**src/rtl/pc_fetch_unit.sv**
```systemverilog
// PC fetch unit: three-state FETCH/HOLD/TRAP sequencer for a single-issue core.
// Define MISALIGN_TRAP_EN to trap on misaligned redirect targets.
module pc_fetch_unit #(
    parameter logic [31:0] RESET_PC = 32'h0000_0000
) (
    input  logic        clk,
    input  logic        rst,
    input  logic [31:0] PCTarget,
    input  logic        PCSrc,
    input  logic        stall,
    output logic        imem_req,
    output logic [31:0] imem_addr,
    input  logic        imem_ack,
    input  logic [31:0] imem_rdata,
    output logic [31:0] instr,
    output logic        instr_valid,
    output logic [31:0] PC,
    output logic [31:0] PCPlus4,
    output logic        misalign_err
);

    typedef enum logic [1:0] {
        FETCH = 2'd0,
        HOLD  = 2'd1,
        TRAP  = 2'd2
    } state_t;

    state_t      state;
    logic [31:0] pc_q;
    logic [31:0] instr_q;
    logic        req_q;
    logic        valid_q;
    logic [31:0] pc_inc;
    logic [31:0] redirect_pc;
    logic [31:0] next_pc;
    logic        misaligned;

    assign pc_inc = pc_q + 32'd4;

`ifdef MISALIGN_TRAP_EN
    logic err_q;

    assign misaligned   = PCSrc && (PCTarget[1:0] != 2'b00);
    assign redirect_pc  = PCTarget;
    assign misalign_err = err_q;
`else
    logic unused_tgt_lsb;

    // Low target bits are dropped, so a bad target can never trap.
    assign unused_tgt_lsb = ^PCTarget[1:0];
    assign misaligned     = 1'b0;
    assign redirect_pc    = {PCTarget[31:2], 2'b00};
    assign misalign_err   = 1'b0;
`endif

    assign next_pc = PCSrc ? redirect_pc : pc_inc;

    always_ff @(posedge clk) begin
        if (rst) begin
            state   <= FETCH;
            pc_q    <= RESET_PC;
            instr_q <= 32'd0;
            req_q   <= 1'b1;
            valid_q <= 1'b0;
`ifdef MISALIGN_TRAP_EN
            err_q   <= 1'b0;
`endif
        end else begin
            unique case (state)
                FETCH: begin
                    if (imem_ack) begin
                        instr_q <= imem_rdata;
                        state   <= HOLD;
                        req_q   <= 1'b0;
                        valid_q <= 1'b1;
                    end
                end
                HOLD: begin
                    if (!stall) begin
                        pc_q    <= next_pc;
                        valid_q <= 1'b0;
                        if (misaligned) begin
                            state <= TRAP;
                            req_q <= 1'b0;
`ifdef MISALIGN_TRAP_EN
                            err_q <= 1'b1;
`endif
                        end else begin
                            state <= FETCH;
                            req_q <= 1'b1;
                        end
                    end
                end
                TRAP: begin
                    req_q   <= 1'b0;
                    valid_q <= 1'b0;
                end
                default: begin
                    // Unused encoding: restart fetching at the held PC.
                    state   <= FETCH;
                    req_q   <= 1'b1;
                    valid_q <= 1'b0;
                end
            endcase
        end
    end

    assign imem_req    = req_q;
    assign imem_addr   = pc_q;
    assign PC          = pc_q;
    assign PCPlus4     = pc_inc;
    assign instr       = instr_q;
    assign instr_valid = valid_q;

endmodule
```
**config.mk**
```make
export PLATFORM = asap7
export DESIGN_NAME = pc_fetch_unit
export DESIGN_NICKNAME = d
export VERILOG_FILES = /design/src/rtl/pc_fetch_unit.sv
export SDC_FILE = /design/constraint.sdc
export NUM_CORES = 1
export LEC_CHECK = 0
export BUFFER_PORTS_ARGS = -buffer_cell BUFx2_ASAP7_75t_R
export CORE_ASPECT_RATIO = 0.8
export CORE_MARGIN = 3
export CORE_UTILIZATION = 35
export CORNER = TC
export CTS_CLUSTER_DIAMETER = 50
export DETAILED_ROUTE_END_ITERATION = 7
export GPL_TIMING_DRIVEN = 1
export PLACE_DENSITY = 0.78
export SLEW_MARGIN = 25
export SYNTH_ARGS = -nofsm -noshare
export SYNTH_HDL_FRONTEND = slang
export SYNTH_SLANG_ARGS = --single-unit
```
**constraint.sdc**
```tcl
# times in ps, capacitances in fF
create_clock -name clk -period 270 [get_ports clk]
set_input_delay 27 -clock clk [delete_from_list [all_inputs] [get_ports clk]]
set_output_delay 27 -clock clk [all_outputs]
set_load 2 [all_outputs]
```
### Yosys cells after proc, flatten, opt, wreduce, memory -nomap -nowiden

Index checks and enable logic that the tools add are counted.

* register bits after elaboration: 68
* bits of input ports: 69
* logic and storage cells: 27

* add/sub/neg operators: 1
* eq/ne operators: 4
* multiplexer cells: 10
* bitwise logic cells: 2
* reduce and logical (&&, ||, !) cells: 5

Operators by type and width (count)
* $add 32x3->32 const B: 1
* $mux 32: 1
* $pmux 2 s3: 1
* $reduce_and 2->1: 3
* $mux 1: 4
* $mux 2: 2
* $ne 2x2->1 const B: 2
* $pmux 1 s3: 1
* $reduce_and 3->1: 1
* $eq 2x1->1 const B: 1
* $eq 2x2->1 const B: 1
* $logic_not 2->1: 1
* $not 1->1: 2
* $pmux 1 s2: 1

### Logic depth before layout (Yosys ltp)

Gate-level depths: netlist of the first run.

* depth in word-level cells: 3
* depth in mapped cells: 7

### Worst setup path before layout of the first run

OpenSTA, ideal clock, no wires.

* path type: reg-to-output
* from: register pc_q[2] (netlist: PC[2])
* to: output PCPlus4[28]
* data arrival time: 286.1 ps
* required time: 243.0 ps
* setup slack: -43.1 ps
* cell stages (with the launch flop): 7
* path buffers: 1
* path through: DFFHQNx1 OR4x1 OR4x1 BUFx6f OR5x1 NAND2x1 AND2x2

* word-level cells in the longest chain between the ends: 1

RTL lines
* start, declared: RTL line 29 `logic [31:0] pc_q;`
* start signal, assigned: RTL line 80 `pc_q <= next_pc;`
* $add 32x3->32: RTL line 38 `assign pc_inc = pc_q + 32'd4;`
* end, declared: RTL line 18 `output logic [31:0] PCPlus4,`

Every way passes these cells.

### Final worst setup path of the first run

* from: register pc_q[2] (netlist: PC[2])
* to: output PCPlus4[30]

Same word-level chain as after synthesis.

==> key figures, run 1 <==
Synthesis
  – Library cells used by synthesis: 28
  – Average size of a mapped cell: 0.117 um^2
  – Proportion of synthesized chip area in sequential cells: 35.6%
  – Post-synthesis sequential element count: 64
  – Syn Inst Count: roughly 450
  – Summed instance area of the synthesized netlist: 52.5 um^2
  – Count of warnings emitted by yosys: 1

Clock network
  – Clock latency on the worst-skew pair: about 63 ps
  – Clk sinks: 64
  – Clock buffer count from CTS: 9
  – H-tree depth: 3
  – Clk pin slew, worst setup/hold paths: 23 ps
  – Clock tree from TritonCTS: done
  – Max Root-Sink Buffers: 2
  – Buffer cell driving the clock tree root: BUFx4_ASAP7_75t_R

Global route
  – M4 layer usage reported by global route: between 4 and 5%
  – First-pass GRT wire length: 2.82 mm
  – Largest net degree at the start of global routing: 66
  – Overall fraction of global-route tracks in use: 6.90%
  – Global route total overflow: 0
  – M3 routing resource usage after global routing: 14.0%
  – Routing usage on M2: 11.4%
  – Via count of the first global-routing pass: approximately 4,800
  – Peak-usage layer in the global routing report: M3

Worst setup path
  – Maximum fanout along the worst path: 7
  – Data required time at the worst endpoint: around 240 ps
  – Critical path destination: PCPlus4[30]
  – Reg-to-reg setup timing slack: -47 ps
  – R2r startpoint: PC[2]
  – Crit path arrival time: between 300 and 400 ps
  – Worst Setup End Kind: output port
  – Worst Reg-to-Reg Cells: 9
  – Kind of launch point of the worst setup path: flop
  – Type of the setup path with the least slack: flop to output port
  – Endpoint of the worst register-to-register path: PC[16]
  – Origin of the worst setup path: PC[2]

Worst hold path
  – Start point of the worst min-delay path: PCTarget[9]
  – Worst hold-check path type: input port to flop
  – Number of cells on the worst hold path: 4

Final layout
  – Fraction of layout instances using a drive strength above 1: approximately 60%
  – Final core area utilization: between 50% and 60%
  – Final cell count without fillers: between 700 and 800
  – Synthesis-to-finish area growth: 50.7%
  – Net count reported at finish: about 770
  – Diodes inserted: 0

Timing
  – Number of max-slew violations in the final report: 0
  – Transition time at the pin with the least slew margin: roughly 130 ps
  – Max Clk Rate: roughly 2700 MHz
  – Setup Viol. Count Final: 44
  – Least setup slack across all paths after layout: -107 ps
  – Count of final hold-check violations: 0
  – Final critical path time including I/O delays and setup: approximately 380 ps
  – Worst-case clock skew: roughly 3.8 ps
  – Worst max-slew margin expressed relative to the limit: around 60%
  – Min Hold Slack: between 2 and 2.5 ps
  – Unrepaired setup endpoints after global routing: yes
  – Final clock period utilization by the worst path: 139%

Status
  – Failing checks: setup timing
  – Outcome: finished with violations

Floorplan
  – Total number of placement rows: 39
  – Number of primary I/O pins: 200
  – Chip Width: 19.7 um
  – Initial standard-cell utilization of the core: between 30% and 40%
  – Area of the die: 334 um^2
  – Floorplan core area: 144 um^2
  – DIE HEIGHT: between 15 and 20 um

Power and ir drop
  – Psw: approximately 190 uW
  – Portion of total power attributed to the clock network: between 30% and 40%
  – Share of total power in sequential cells: roughly two fifths
  – Proportion of power drawn by combinational gates: 20.4%
  – Peak VDD IR: 4760 uV
  – Pwr Density: 9910 nW/um^2
  – Total internal power: between 500 and 600 uW
  – Net Sw Frac: approximately 25%
  – Standby leakage power: 91.5 nW

Placement
  – Total instance count after detailed placement: roughly 710
  – # port buffers: 190
  – Worst slack at placement: -43.9 ps
  – Gpl congestion: 0.569
  – Detailed placer's ending HPWL: approximately 1.6 mm

Routing
  – DR vias/cell: about 6.5
  – Post-detailed-route wirelength per cell: approximately 2.5 um
  – First DRT Iteration DRCs: ~110
  – Routed via count: between 5,000 and 6,000
  – DRC violation count after routing: 0
  – Final Routed Wirelength: around 2.0 mm
  – First-pass detailed-route iteration total: 4
  – Number of nets with antenna violations after detailed routing: 0

Job
  – Total of max-cap violations: 0
[kinds of logic after synthesis]
kind of cell,Yosys count,synth area share (%)
compound gates,111,23.2
xor+xnor,15,4.59
buf+inv,134,15.0
flops,64,35.6
other cells,1,0.0834
simple gates,124,21.6
[worst max-delay path: stages, from the launching register on]
cell	delay [ps]
DFFHQNx2_ASAP7_75t_R	62
OR4x1_ASAP7_75t_R	46
OR4x2_ASAP7_75t_R	59
BUFx3_ASAP7_75t_R	26
OR3x1_ASAP7_75t_R	34
NAND2x1_ASAP7_75t_R	18
AND2x2_ASAP7_75t_R	23
BUFx6f_ASAP7_75t_R	16
[registers in the layout, indices dropped and copies added, names as in the netlist]
signal and cells:
state 1, PC 30, imem_req 1, instr 32
[worst min-delay path by stage]
stage,endpoint
3_5_place_dp,PC[22]
3_3_place_gp,PC[22]
6_report,PC[9]
5_1_grt,PC[18]
2_1_floorplan,PC[22]
4_1_cts,PC[7]
[layer usage]
metal	vias up	wire, um
M4	172	250
M2	2543	561
M7	-	0
M3	421	922
M5	0	238
M6	0	0
M1	1968	-
[cells in the final DEF, fill, tap and decap left out, types with 2 or more instances in the layout]
cell,n
NAND2x1_ASAP7_75t_R,43
AND2x2_ASAP7_75t_R,21
BUFx2_ASAP7_75t_R,202
NOR2x1_ASAP7_75t_R,4
TIELOx1_ASAP7_75t_R,7
BUFx24_ASAP7_75t_R,3
DFFHQNx1_ASAP7_75t_R,63
OR5x1_ASAP7_75t_R,3
INVx1_ASAP7_75t_R,68
BUFx6f_ASAP7_75t_R,43
AO21x1_ASAP7_75t_R,31
AO32x1_ASAP7_75t_R,21
INVx2_ASAP7_75t_R,2
OAI22x1_ASAP7_75t_R,6
BUFx4f_ASAP7_75t_R,3
BUFx4_ASAP7_75t_R,9
OR3x1_ASAP7_75t_R,12
AND3x1_ASAP7_75t_R,3
OA211x2_ASAP7_75t_R,32
BUFx3_ASAP7_75t_R,52
OR2x2_ASAP7_75t_R,12
OR4x1_ASAP7_75t_R,15
OA21x2_ASAP7_75t_R,9
OAI21x1_ASAP7_75t_R,2
AO22x1_ASAP7_75t_R,3
NOR2x2_ASAP7_75t_R,2
XNOR2x2_ASAP7_75t_R,14
AND2x4_ASAP7_75t_R,2
OR3x2_ASAP7_75t_R,3
AOI21x1_ASAP7_75t_R,5
[power by group through the flow]
stage | logic [mW] | clock network, mW | registers, mW
after floorplan | 0.0906 | 0 | 0.323
after global placement | 0.143 | 0 | 0.323
after detailed placement | 0.145 | 0 | 0.323
after CTS | 0.160 | 0.314 | 0.312
after global routing | 0.168 | 0.322 | 0.313
final | 0.160 | 0.311 | 0.312
[stage by stage]
step | total power [mW] | instance area (um^2) | setup TNS [ps]
6_report | 0.783 | 79.1 | -2355
5_1_grt | 0.803 | 79.1 | -2681
4_1_cts | 0.786 | 78.0 | -2408
3_5_place_dp | 0.468 | 68.6 | -751
3_3_place_gp | 0.466 | 68.6 | -605
2_1_floorplan | 0.414 | 52.8 | -333
[what timing repair did]
action	CTS	global route
hold buffers	38	0
setup buffers	16	9
pin swaps	31	31
gates resized for setup	71	13
hold endpoints to repair	37	0
endpoints found under the setup margin	42	51
[synth_stat cells]
cell type | instances | area, um^2
XOR2x2_ASAP7_75t_R | 1 | 0.160
OA211x2_ASAP7_75t_R | 32 | 3.73
DFFHQNx1_ASAP7_75t_R | 64 | 18.7
BUFx3_ASAP7_75t_R | 1 | 0.0875
OR4x1_ASAP7_75t_R | 16 | 1.63
AO21x2_ASAP7_75t_R | 1 | 0.102
AND2x2_ASAP7_75t_R | 23 | 2.01
AND5x1_ASAP7_75t_R | 1 | 0.117
XNOR2x2_ASAP7_75t_R | 14 | 2.25
BUFx6f_ASAP7_75t_R | 2 | 0.292
AND3x1_ASAP7_75t_R | 3 | 0.262
OR5x1_ASAP7_75t_R | 3 | 0.350
TIELOx1_ASAP7_75t_R | 1 | 0.0437
OA21x2_ASAP7_75t_R | 9 | 0.919
OAI21x1_ASAP7_75t_R | 2 | 0.233
AOI22x1_ASAP7_75t_R | 1 | 0.146
AOI21x1_ASAP7_75t_R | 5 | 0.583
AO32x1_ASAP7_75t_R | 21 | 2.45
NAND2x1_ASAP7_75t_R | 43 | 3.76
NOR3x1_ASAP7_75t_R | 2 | 0.321
OR3x1_ASAP7_75t_R | 15 | 1.31
AO21x1_ASAP7_75t_R | 31 | 2.71
OR2x2_ASAP7_75t_R | 12 | 1.05
INVx1_ASAP7_75t_R | 71 | 3.11
AO22x1_ASAP7_75t_R | 3 | 0.394
OAI22x1_ASAP7_75t_R | 6 | 0.875
BUFx2_ASAP7_75t_R | 60 | 4.37
NOR2x1_ASAP7_75t_R | 6 | 0.525
[area by class of cell]
| type | instances | area (um^2) |
|---|---|---|
| multi-input combinational | 250 | 26.3 |
| fill | 706 | 64.8 |
| sequential | 64 | 18.7 |
| tie | 7 | 0.306 |
| tap | 78 | 2.27 |
| timing repair buffer | 297 | 25.5 |
| clock buffer | 16 | 2.78 |
| inverter | 71 | 3.16 |
Power figures use the tool's default switching activity.
==> inputs of run 2 (changes only) <==
Settings changed: CORE_UTILIZATION 35 to 44, PLACE_DENSITY 0.78 to 0.91.
==> run 2 against run 1 <==
Net effect: the flow still finishes with violations (setup timing); first-iteration DRC count rose by 18%; hold slack improved by 2.4 ps; clock power shrank 32%; flip-flop and latch count unchanged; combinational power hardly changed; setup slack improved by 4.2 ps; non-clock buffer count is 6 higher; fmax is 1.1% higher; via count is 1.3% higher; die area shrank 14%; clock-buffer cell count is 1 lower; global-route usage grew 0.95 points.
==> key figures, run 2 (same netlist as run 1, synthesis figures left out) <==
Placement
  – # port buffers: 190 (unchanged)
  – Worst slack at placement: -40.0 ps (was -43.9 ps)
  – Gpl congestion: 0.571 (was 0.569)
  – Total instance count after detailed placement: 700 (was 708)
  – Detailed placer's ending HPWL: 1.55 mm (was 1.60 mm)

Worst setup path
  – Critical path cell sequence: OR4x1, OR4x1, BUFx3, OR3x1, NAND2x1, AND2x2, BUFx6f (was OR4x1, OR4x2, BUFx3, OR3x1, NAND2x1, AND2x2, BUFx6f)
  – Type of the setup path with the least slack: flop to output port (unchanged)
  – Data required time at the worst endpoint: 243 ps (about the same)
  – Maximum fanout along the worst path: 5 (was 7)
  – Crit path arrival time: 345 ps (was 350 ps)
  – Worst Setup End Kind: output port (unchanged)
  – Max stage delay on crit path: 57 ps (was 62 ps)
  – Kind of launch point of the worst setup path: flop (unchanged)
  – Most used cell, CP: OR4x1_ASAP7_75t_R
  – Slowest cell on crit path: OR4x1_ASAP7_75t_R (was DFFHQNx2_ASAP7_75t_R)

Floorplan
  – Number of primary I/O pins: 200 (unchanged)
  – Area of the die: 287 um^2 (was 334 um^2)
  – Initial standard-cell utilization of the core: 45.7% (was 36.5%)
  – DIE HEIGHT: 15.8 um (was 17.0 um)
  – Total number of placement rows: 35 (was 39)
  – Floorplan core area: 115 um^2 (was 144 um^2)
  – Chip Width: 18.2 um (was 19.7 um)

Timing
  – Setup Viol. Count Final: 49 (was 44)
  – Worst-case clock skew: 3.56 ps (was 3.79 ps)
  – Transition time at the pin with the least slew margin: 108 ps (was 129 ps)
  – Final clock period utilization by the worst path: 138% (was 139%)
  – Count of final hold-check violations: 0 (unchanged)
  – Number of max-slew violations in the final report: 0 (unchanged)
  – Final critical path time including I/O delays and setup: 372 ps (was 377 ps)
  – Max Clk Rate: 2690 MHz (was 2660 MHz)
  – Unrepaired setup endpoints after global routing: yes (unchanged)
  – Worst max-slew margin expressed relative to the limit: 66.4% (was 59.8%)
  – TNS Setup: -2537 ps (was -2355 ps)
  – Least setup slack across all paths after layout: -102 ps (was -107 ps)

Clock network
  – Buffer cell driving the clock tree root: BUFx4_ASAP7_75t_R (unchanged)
  – Max Root-Sink Buffers: 2 (unchanged)
  – Clock buffer count from CTS: 9 (unchanged)
  – H-tree depth: 3 (unchanged)
  – Clock tree from TritonCTS: done (unchanged)
  – Clk sinks: 64 (unchanged)
  – Clk pin slew, worst setup/hold paths: 20 ps (was 23 ps)
  – Clock latency on the worst-skew pair: 61 ps (was 63 ps)

Routing
  – Routed via count: 5,171 (was 5,104)
  – M3 routed wirelength: 901 um (was 922 um)
  – First DRT Iteration DRCs: 132 (was 112)
  – Detailed-routed wire length on M4: 280 um (was 250 um)
  – Final Routed Wirelength: 1.97 mm (about the same)
  – Wire length on M2: 541 um (was 561 um)
  – First-pass detailed-route iteration total: 3 (was 4)
  – Number of nets with antenna violations after detailed routing: 0 (unchanged)
  – DRC violation count after routing: 0 (unchanged)
  – Post-detailed-route wirelength per cell: 2.52 um (about the same)
  – DR vias/cell: 6.62 (was 6.52)

Job
  – Total of max-cap violations: 0 (unchanged)

Final layout
  – Register Area: 18.7 um^2 (unchanged)
  – Fraction of layout instances using a drive strength above 1: 59.1% (was 59.0%)
  – Max reg flops: 32 (unchanged)
  – Final cell count without fillers: 781 (was 783)
  – Final core area utilization: 68.3% (was 55.0%)
  – Highest-count cells in the layout ignoring fill and taps: BUFx2_ASAP7_75t_R (202), INVx1_ASAP7_75t_R (68), DFFHQNx1_ASAP7_75t_R (63) (unchanged)
  – Net count reported at finish: 775 (was 769)
  – Total area of multi-input combinational cells: 26.3 um^2 (about the same)
  – Synthesis-to-finish area growth: 49.6% (was 50.7%)
  – Number of fillers in the final layout: 558 (was 706)
  – Diodes inserted: 0 (unchanged)
  – Most frequent standard cell in the layout excluding fill and tap cells: BUFx2_ASAP7_75t_R (unchanged)

Power and ir drop
  – Standby leakage power: 91.4 nW (was 91.5 nW)
  – Peak VDD IR: 3630 uV (was 4760 uV)
  – Total power: 684 uW (was 783 uW)
  – Pwr Density: 8710 nW/um^2 (was 9910 nW/um^2)

Global route
  – Global route total overflow: 0 (unchanged)
  – Overall fraction of global-route tracks in use: 7.85% (was 6.90%)
  – First-pass GRT wire length: 2.78 mm (was 2.82 mm)
  – Largest net degree at the start of global routing: 66 (unchanged)
  – Via count of the first global-routing pass: 5,034 (was 4,837)

Worst hold path
  – Worst hold-check path type: input port to flop (unchanged)

Status
  – Failing checks: setup timing (unchanged)
  – Outcome: finished with violations (unchanged)
## run 2: final timing paths
path / startpoint / slack, ps / depth (start not counted) / end
worst min-delay path: PCTarget[16] / 5 / 4 / PC[16]
worst max-delay path: PC[14] / -102 / 7 / PCPlus4[30]
worst min register to register: imem_req / 67 / 2 / imem_req
worst max register to register: PC[14] / -37 / 7 / PC[21]
## run 2: area by class of cell
class	count	share of cell area (%)
repair buffers	303	33.4
inverters	71	4.03
well taps	70	2.60
multi-input cells	250	33.5
clock inverters	1	0.0929
flip-flops and latches	64	23.8
tie cells	7	0.390
clock buffers	15	2.17
## run 2: timing repair
action | in CTS | in global routing
gates resized for setup | 75 | 20
pin swaps | 34 | 33
hold buffers | 37 | 2
setup buffers | 19 | 15
endpoints found under the hold margin | 36 | 2
endpoints found under the setup margin | 40 | 53
## run 2: worst max-delay path: cells and delay by family, from the launching register on
family	cells	cell delay, ps
and+or+nand+nor	5	180
DFF	1	56
buffers and inverters	2	47
## run 2: report_power, final
group | total [mW] | leakage, nW | internal, mW | switching, mW
sequential | 0.313 | 14.4 | 0.300 | 0.0123
clock | 0.211 | 2.17 | 0.113 | 0.0979
combinational | 0.161 | 74.9 | 0.0845 | 0.0761
total | 0.684 | 91.4 | 0.497 | 0.186
## run 2: layer usage
metal / part of all wire [%] / global-route usage, % / vias to the layer above
M7: 0 / 0 / -
M4: 14 / 4.75 / 162
M5: 12 / 5.59 / 0
M2: 28 / 12.7 / 2581
M6: 0 / 0 / 0
M3: 46 / 15.6 / 448
M1: - / - / 1980
## run 2: stage by stage
stage,cell area [um^2],hold slack (ps)
after floorplan,52.8,31.7
after global placement,68.2,50.6
after detailed placement,68.2,52.2
after CTS,77.1,0.591
after global routing,78.5,1.59
final,78.5,4.59
==> inputs of run 3 (changes only) <==
Settings changed: CORE_ASPECT_RATIO 0.8 to not set, CORE_UTILIZATION 44 to 29, PLACE_DENSITY 0.91 to 0.69.
==> run 3 against run 2 <==
Net effect: the flow still finishes with violations (setup timing); global-route usage down 1.8 points; routed wire length up 1.1%; clock power up 4%; die area up 32%; clock-buffer cell count down 2; final cell count up 1.9%; fmax up 2.0%; combinational power about the same; hold slack worse by 0.73 ps; non-clock buffer count down 11; clock skew up 0.24 ps; critical path type unchanged; critical endpoint is now PCPlus4[25]; largest cell class unchanged.
==> key figures, run 3 (same netlist as run 1, synthesis figures left out) <==
Clock network
  – Buffer cell driving the clock tree root: BUFx4_ASAP7_75t_R (unchanged)
  – Clk sinks: 64 (unchanged)
  – Max Root-Sink Buffers: 2 (unchanged)
  – Clock tree from TritonCTS: done (unchanged)
  – Clk pin slew, worst setup/hold paths: 21 ps (was 20 ps)
  – H-tree depth: 3 (unchanged)
  – Clock buffer count from CTS: 9 (unchanged)
  – Clock latency on the worst-skew pair: 62 ps (was 61 ps)

Worst setup path
  – Reg-to-reg setup timing slack: -38 ps (was -37 ps)
  – Crit path arrival time: 338 ps (was 345 ps)
  – R2r startpoint: PC[14] (unchanged)
  – Worst Setup End Kind: output port (unchanged)
  – Worst Reg-to-Reg Cells: 8 (was 7)
  – Kind of launch point of the worst setup path: flop (unchanged)
  – Data required time at the worst endpoint: 243 ps (about the same)
  – Endpoint of the worst register-to-register path: PC[17] (was PC[21])
  – Origin of the worst setup path: PC[14] (unchanged)
  – Maximum fanout along the worst path: 4 (was 5)
  – Type of the setup path with the least slack: flop to output port (unchanged)

Worst hold path
  – Hold-critical path endpoint: PC[22] (was PC[16])
  – Start point of the worst min-delay path: PCTarget[22] (was PCTarget[16])
  – Worst hold-check path type: input port to flop (unchanged)
  – Number of cells on the worst hold path: 4 (unchanged)

Floorplan
  – Initial standard-cell utilization of the core: 30.2% (was 45.7%)
  – Number of primary I/O pins: 200 (unchanged)
  – Chip Width: 19.4 um (was 18.2 um)
  – Floorplan core area: 174 um^2 (was 115 um^2)
  – Total number of placement rows: 48 (was 35)
  – Area of the die: 378 um^2 (was 287 um^2)
  – DIE HEIGHT: 19.4 um (was 15.8 um)

Timing
  – Unrepaired setup endpoints after global routing: yes (unchanged)
  – Setup Viol. Count Final: 37 (was 49)
  – Max Clk Rate: 2740 MHz (was 2690 MHz)
  – Min Hold Slack: 3.86 ps (was 4.59 ps)
  – Final critical path time including I/O delays and setup: 365 ps (was 372 ps)
  – Worst max-slew margin expressed relative to the limit: 73.3% (was 66.4%)
  – Count of final hold-check violations: 0 (unchanged)
  – Least setup slack across all paths after layout: -95.2 ps (was -102 ps)
  – Transition time at the pin with the least slew margin: 85.4 ps (was 108 ps)
  – Number of max-slew violations in the final report: 0 (unchanged)
  – Worst-case clock skew: 3.81 ps (was 3.56 ps)
  – Final clock period utilization by the worst path: 135% (was 138%)
  – TNS Setup: -2178 ps (was -2537 ps)

Status
  – Failing checks: setup timing (unchanged)
  – Outcome: finished with violations (unchanged)

Final layout
  – Fraction of layout instances using a drive strength above 1: 58.3% (was 59.1%)
  – Net count reported at finish: 764 (was 775)
  – Most frequent standard cell in the layout excluding fill and tap cells: BUFx2_ASAP7_75t_R (unchanged)
  – Synthesis-to-finish area growth: 48.0% (was 49.6%)
  – Max reg flops: 32 (unchanged)
  – Register Area: 18.7 um^2 (unchanged)
  – Final cell count without fillers: 796 (was 781)
  – Highest-count cells in the layout ignoring fill and taps: BUFx2_ASAP7_75t_R (204), INVx1_ASAP7_75t_R (68), DFFHQNx1_ASAP7_75t_R (63) (was BUFx2_ASAP7_75t_R (202), INVx1_ASAP7_75t_R (68), DFFHQNx1_ASAP7_75t_R (63))
  – Number of fillers in the final layout: 855 (was 558)
  – Total area of multi-input combinational cells: 26.3 um^2 (about the same)
  – Diodes inserted: 0 (unchanged)

Routing
  – Final Routed Wirelength: 1.99 mm (was 1.97 mm)
  – Routed via count: 5,064 (was 5,171)
  – First-pass detailed-route iteration total: 4 (was 3)
  – Number of nets with antenna violations after detailed routing: 0 (unchanged)
  – DRC violation count after routing: 0 (unchanged)
  – Post-detailed-route wirelength per cell: 2.50 um (was 2.52 um)
  – DR vias/cell: 6.36 (was 6.62)
  – First DRT Iteration DRCs: 60 (was 132)

Power and ir drop
  – Standby leakage power: 86.9 nW (was 91.4 nW)
  – Peak VDD IR: 2950 uV (was 3630 uV)
  – Pwr Density: 8900 nW/um^2 (was 8710 nW/um^2)

Global route
  – Via count of the first global-routing pass: 4,692 (was 5,034)
  – First-pass GRT wire length: 2.87 mm (was 2.78 mm)
  – Overall fraction of global-route tracks in use: 6.06% (was 7.85%)
  – Global route total overflow: 0 (unchanged)
  – Largest net degree at the start of global routing: 45 (was 66)

Placement
  – Gpl congestion: 0.570 (was 0.571)
  – # port buffers: 190 (unchanged)
  – Detailed placer's ending HPWL: 1.59 mm (was 1.55 mm)
  – Worst slack at placement: -31.9 ps (was -40.0 ps)
  – Total instance count after detailed placement: 731 (was 700)

Job
  – Total of max-cap violations: 0 (unchanged)
-- run 3: changes by cell type in the layout (fill, tap and decap cells not counted), sizes merged --
cell | before | now
INV | 72 | 74
BUF | 318 | 305
-- run 3: per-stage QoR --
stage	total power [mW]	util, %	instance area [um^2]
3_5_place_dp	0.468	40.0	69.5
5_1_grt	0.713	44.7	77.7
3_3_place_gp	0.468	40.0	69.5
6_report	0.691	44.7	77.7
4_1_cts	0.696	44.2	76.8
2_1_floorplan	0.414	-	52.8
-- run 3: timing repair --
| item | in CTS | in global routing |
|---|---|---|
| pin swaps | 14 | 21 |
| resized for setup | 55 | 14 |
| setup buffers | 8 | 8 |
| endpoints found under the setup margin | 35 | 48 |
| endpoints found under the hold margin | 37 | 0 |
| hold buffers | 37 | 0 |
-- run 3: worst max path at each step --
stage | to
after floorplan | PCPlus4[28]
after global placement | PCPlus4[25]
after detailed placement | PC[21]
after CTS | PCPlus4[25]
after global routing | PCPlus4[30]
final | PCPlus4[25]
-- run 3: where the power goes --
| part | internal, mW | total [mW] | switching, mW |
|---|---|---|---|
| Sequential | 0.300 | 0.312 | 0.0114 |
| Combinational | 0.0831 | 0.160 | 0.0770 |
| Clock | 0.115 | 0.219 | 0.105 |
| Total | 0.498 | 0.691 | 0.193 |
-- run 3: routing by layer --
metal	vias up	wire (um)	GRT usage (%)
M1	1958	-	-
M2	2599	757	13.0
M3	413	699	9.07
M4	92	400	5.79
M5	2	130	2.48
M6	0	0	0
M7	-	0	0
-- run 3: cell type report --
cell class	count	share of cell area (%)
multi-input combinational	250	33.9
timing repair buffer	292	31.6
sequential	64	24.1
inverter	71	4.06
tap	96	3.60
clock buffer	13	2.07
tie	7	0.394
clock inverter	3	0.319
-- run 3: critical path: stages, from the launching register on --
cell	delay, ps
DFFHQNx1_ASAP7_75t_R	58
OR4x1_ASAP7_75t_R	44
OR4x1_ASAP7_75t_R	52
BUFx3_ASAP7_75t_R	29
OR3x1_ASAP7_75t_R	37
NAND2x1_ASAP7_75t_R	17
AND2x2_ASAP7_75t_R	23
BUFx6f_ASAP7_75t_R	17
